===== src/rtl/fetch_sequencer.sv =====
// Program-counter and fetch controller for a combinational program memory.
// Registers each fetched instruction, hands it to decode over valid/ready, and redirects or halts.
module fetch_sequencer #(
  parameter int ADDR_WIDTH  = 8,
  parameter int INSTR_WIDTH = 17,
  parameter int CNT_WIDTH   = 16
) (
  input  logic                   inClock,
  input  logic                   inReset,
  input  logic                   inStart,
  input  logic [ADDR_WIDTH-1:0]  inStartAddress,
  input  logic                   inBranchTaken,
  input  logic [ADDR_WIDTH-1:0]  inBranchTarget,
  input  logic [INSTR_WIDTH-1:0] inInstr,
  input  logic                   inReady,
  output logic [ADDR_WIDTH-1:0]  outAddress,
  output logic [INSTR_WIDTH-1:0] outInstr,
  output logic                   outValid,
  output logic [ADDR_WIDTH-1:0]  outPC,
  output logic                   outHalted,
  output logic [CNT_WIDTH-1:0]   outFetchCount
);

  // state | meaning
  // IDLE  | after reset, no fetch until start
  // FETCH | loading instructions, presenting them downstream
  // HALT  | exit instruction seen, waiting for restart

  typedef enum logic [1:0] {IDLE, FETCH, HALT} state_t;

  state_t                 state_q, state_d;
  logic [ADDR_WIDTH-1:0]  pc_q, pc_d;
  logic [INSTR_WIDTH-1:0] instr_q, instr_d;
  logic                   valid_q, valid_d;
  logic [ADDR_WIDTH-1:0]  opc_q, opc_d;
  logic [CNT_WIDTH-1:0]   count_q, count_d;
  logic                   slot_free;
  logic                   is_exit;

  always_ff @(posedge inClock or posedge inReset) begin
    if (inReset) begin
      state_q <= IDLE;
      pc_q    <= '0;
      instr_q <= '0;
      valid_q <= 1'b0;
      opc_q   <= '0;
      count_q <= '0;
    end else begin
      state_q <= state_d;
      pc_q    <= pc_d;
      instr_q <= instr_d;
      valid_q <= valid_d;
      opc_q   <= opc_d;
      count_q <= count_d;
    end
  end

  assign slot_free = !valid_q || inReady;
  assign is_exit   = (inInstr == '0);

  always_comb begin
    state_d = state_q;
    pc_d    = pc_q;
    instr_d = instr_q;
    valid_d = valid_q;
    opc_d   = opc_q;
    count_d = count_q;
    case (state_q)
      IDLE: begin
        if (inStart) begin
          pc_d    = inStartAddress;
          state_d = FETCH;
        end
      end
      FETCH: begin
        // A branch flushes whatever is held, even an instruction being accepted this edge.
        if (inBranchTaken) begin
          pc_d    = inBranchTarget;
          valid_d = 1'b0;
        end else if (slot_free) begin
          if (is_exit) begin
            valid_d = 1'b0;
            state_d = HALT;
          end else begin
            instr_d = inInstr;
            opc_d   = pc_q;
            valid_d = 1'b1;
            pc_d    = pc_q + ADDR_WIDTH'(1);
            if (count_q != '1) count_d = count_q + CNT_WIDTH'(1);
          end
        end
      end
      HALT: begin
        valid_d = 1'b0;
        if (inStart) begin
          pc_d    = inStartAddress;
          state_d = FETCH;
        end
      end
      default: begin
        state_d = IDLE;
        valid_d = 1'b0;
      end
    endcase
  end

  assign outAddress    = pc_q;
  assign outInstr      = instr_q;
  assign outValid      = valid_q;
  assign outPC         = opc_q;
  assign outHalted     = (state_q == HALT);
  assign outFetchCount = count_q;

endmodule


===== config.mk =====
export PLATFORM = ihp-sg13g2
export DESIGN_NAME = fetch_sequencer
export DESIGN_NICKNAME = d
export VERILOG_FILES = /design/src/rtl/fetch_sequencer.sv
export SDC_FILE = /design/constraint.sdc
export NUM_CORES = 1
export LEC_CHECK = 0
export BUFFER_PORTS_ARGS = -buffer_cell sg13g2_buf_2
export CAP_MARGIN = 30
export CELL_PAD_IN_SITES_DETAIL_PLACEMENT = 1
export CELL_PAD_IN_SITES_GLOBAL_PLACEMENT = 2
export CORE_MARGIN = 20
export CORE_UTILIZATION = 32
export CTS_BUF_LIST = sg13g2_buf_8
export DETAILED_ROUTE_END_ITERATION = 8
export PLACE_DENSITY_LB_ADDON = 0.12
export SYNTH_ARGS = -nofsm -noshare
export SYNTH_HDL_FRONTEND = slang
export SYNTH_SLANG_ARGS = --single-unit

===== constraint.sdc =====
create_clock -name inClock -period 1.3 [get_ports inClock]
set_clock_uncertainty 0.2 [all_clocks]
set_input_delay 0.13 -clock inClock [delete_from_list [all_inputs] [get_ports inClock]]
set_output_delay 0.13 -clock inClock [all_outputs]
set_load 0.1 [all_outputs]

==> flow_summary.ini <==
[outcome]
outcome = complete, but fails checks
violations = setup timing

[setup_path]
path_max_fanout = 7
cp-start-kind = flip-flop
arrival_ns = 1.20
critPathCaptureType = flip-flop
crit_type = flip-flop to flip-flop
crit_required_ns = 1.15
reg2regPathDepth = 7

[routing]
metal4_length_um = 145
postRouteAntennaNets = 0
first_iter_violations = 65
drc = 0
wl_per_cell_um = 25.8
vias = 2184
wl_metal2_um = 5890
dr_wl_metal3_um = 4730
first_pass_iters = 4
via_per_inst = 5.22
routed_wl_um = 10800

[sta]
layout_setup_ws_ns = -0.0509
worst_slew_pin_slew_ns = 0.224
slew_headroom = 0.911
rsz0062_at_grt = yes
finalCriticalPeriod_ns = 1.35
setup_viol = 23
finalHoldViolations = 0
post-route-period-util = 1.04
drv_fanout = 0
slew_violations = 0
max_freq_mhz = 740

[die]
io_pins = 89
die_area_um2 = 25300
start_util = 0.337
nWellTaps = 0
row_count = 30
core_region_area_um2 = 13400
fp.dieW_um = 159
die_y_um = 159

[pwr]
p_leak_nw = 439
ir_worst_vdd_uv = 11100
finalPower_w = 0.00526
p_per_area_nw_per_um2 = 792

[logic_synthesis]
yosys_warnings = 1
syn_area_per_cell_um2 = 20.1
ys_ff_latch = 52
synth.distinct_cells = 30
seq_area_frac_synth = 0.562
synth_fp_nets = 263
synthCells = 225
synth_area_um2 = 4530

[global_route]
grt_max_degree = 9
grt_pass1_wl_um = 16500
grt_use_total = 0.0584
first_global_vias = 2449
grt.overflow.total = 0
grt_antenna_before_repair = 0

[cts]
cts-root-buf = buf_8
clockBufferDepth = 2
htreeDepth = 3
cts.sinks = 52
clkTransAtPathRegs_ns = 0.03
clkLatencyLatePin_ns = 0.17
numCtsBuffers = 9
cts_tree = done

[layout]
nets = 451
fin_cells = 418
n_antenna_cell = 0
post-route-util = 0.494
area_delta_synth_final_pct = 46.7
drive_gt1_frac = 0.368
fillers = 897

[place]
hpwlAfterDp_um = 8500
place.gp.congestion = 0.536
io_buffers = 88
preCtsSetupSlack_ns = -0.0668
placedCellCount = 377

[hold_path]
hold_class = input port to flip-flop
hold_depth = 3

[flow_run]
maxCapViolCount = 0
[cells in the final DEF, fill, tap and decap left out, types with 6 or more instances in the layout]
master and count:
dfrbpq_2 21, nor2_1 8, inv_1 14, buf_8 16, xnor2_1 15, nand3_1 9
o21ai_1 15, a21oi_1 8, nand4_1 12, buf_4 6, nand2_1 14, dfrbpq_1 31
buf_2 97, buf_1 60, dlygate4sd3_1 14, mux2_1 32
[cell families after synthesis]
| logic type | count (synthesis) | share of synthesized area |
|---|---|---|
| compound gates | 31 | 0.0672 |
| flops | 52 | 0.562 |
| simple gates | 77 | 0.162 |
| buf+inv | 17 | 0.0292 |
| mux | 32 | 0.128 |
| xor+xnor | 16 | 0.0513 |
[where the power goes]
part	internal [W]	total (W)	switching [W]
clock	0.000526	0.000926	0.000400
sequential	0.00250	0.00262	0.000122
combinational	0.000508	0.00171	0.00121
total	0.00354	0.00526	0.00173
[routing by layer]
metal,part of all wire,track usage,up-vias
Metal1,-,-,1223
Metal2,0.55,0.145,937
Metal3,0.44,0.0945,24
Metal4,0.013,0,0
Metal5,0,0,-
[final cells by class]
type | instances | area (um2) | share of cell area
Sequential cell | 52 | 2590 | 0.389
Inverter | 8 | 45.4 | 0.00683
Clock buffer | 9 | 212 | 0.0319
Clock inverter | 7 | 38.1 | 0.00573
Multi-Input combinational cell | 156 | 1880 | 0.282
Timing Repair Buffer | 186 | 1890 | 0.284
[critical path: stages (launching register included)]
cell	delay, ns
dfrbpq_1	0.17
nand2b_2	0.10
or3_1	0.17
a21oi_2	0.12
buf_8	0.11
buf_2	0.08
nand4_1	0.14
xnor2_1	0.14
[worst paths after layout]
path,slack [ns],end,start
min,0.01,outAddress[4],inStartAddress[4]
max,-0.05,outFetchCount[11],state_q[1]
min in group asynchronous,0.03,outInstr[16],inReset
max in group asynchronous,0.58,outInstr[4],inReset
max reg2reg,-0.05,outFetchCount[11],state_q[1]
min reg2reg,0.08,outFetchCount[3],outFetchCount[3]
[through the flow]
step	hold WS (ns)	setup TNS, ns	instance area [um2]
global placement	0.0801	-1.35	5970
finish	0.0113	-0.334	6640
detailed placement	0.0838	-2.03	5970
floorplan	0.0418	-3.44	4660
CTS	0.00208	-0.618	6510
global route	0.00234	-2.52	6640
[synth_stat cells, drive strengths merged]
| master | instances | area share |
|---|---|---|
| a21o | 3 | 0.0084 |
| a21oi | 9 | 0.019 |
| a22oi | 4 | 0.0096 |
| and2 | 4 | 0.0080 |
| and3 | 3 | 0.0084 |
| and4 | 2 | 0.0064 |
| buf | 9 | 0.020 |
| dfrbpq | 52 | 0.56 |
| inv | 8 | 0.0096 |
| mux2 | 32 | 0.13 |
| nand2 | 16 | 0.026 |
| nand2b | 5 | 0.011 |
| nand3 | 9 | 0.018 |
| nand4 | 12 | 0.029 |
| nor2 | 8 | 0.013 |
| nor2b | 4 | 0.0080 |
| nor3 | 5 | 0.010 |
| nor4 | 5 | 0.014 |
| o21ai | 15 | 0.030 |
| or2 | 2 | 0.0040 |
| or3 | 1 | 0.0028 |
| or4 | 1 | 0.0032 |
| xnor2 | 15 | 0.048 |
| xor2 | 1 | 0.0032 |
[sequential cells by signal, summed over array words and instances, names as in the netlist]
register and flops:
outPC 8, state_q 2, outFetchCount 16, outValid 1, outAddress 8, outInstr 17
[what timing repair did]
item | 4_1_cts | 5_1_grt
setup buffers | 9 | 5
setup endpoints to repair | 21 | 37
hold endpoints to repair | 14 | 0
pin swaps | 20 | 4
gates resized for setup | 8 | 11
hold buffers | 14 | 0
Note: power is estimated with default switching activity, not from simulation.
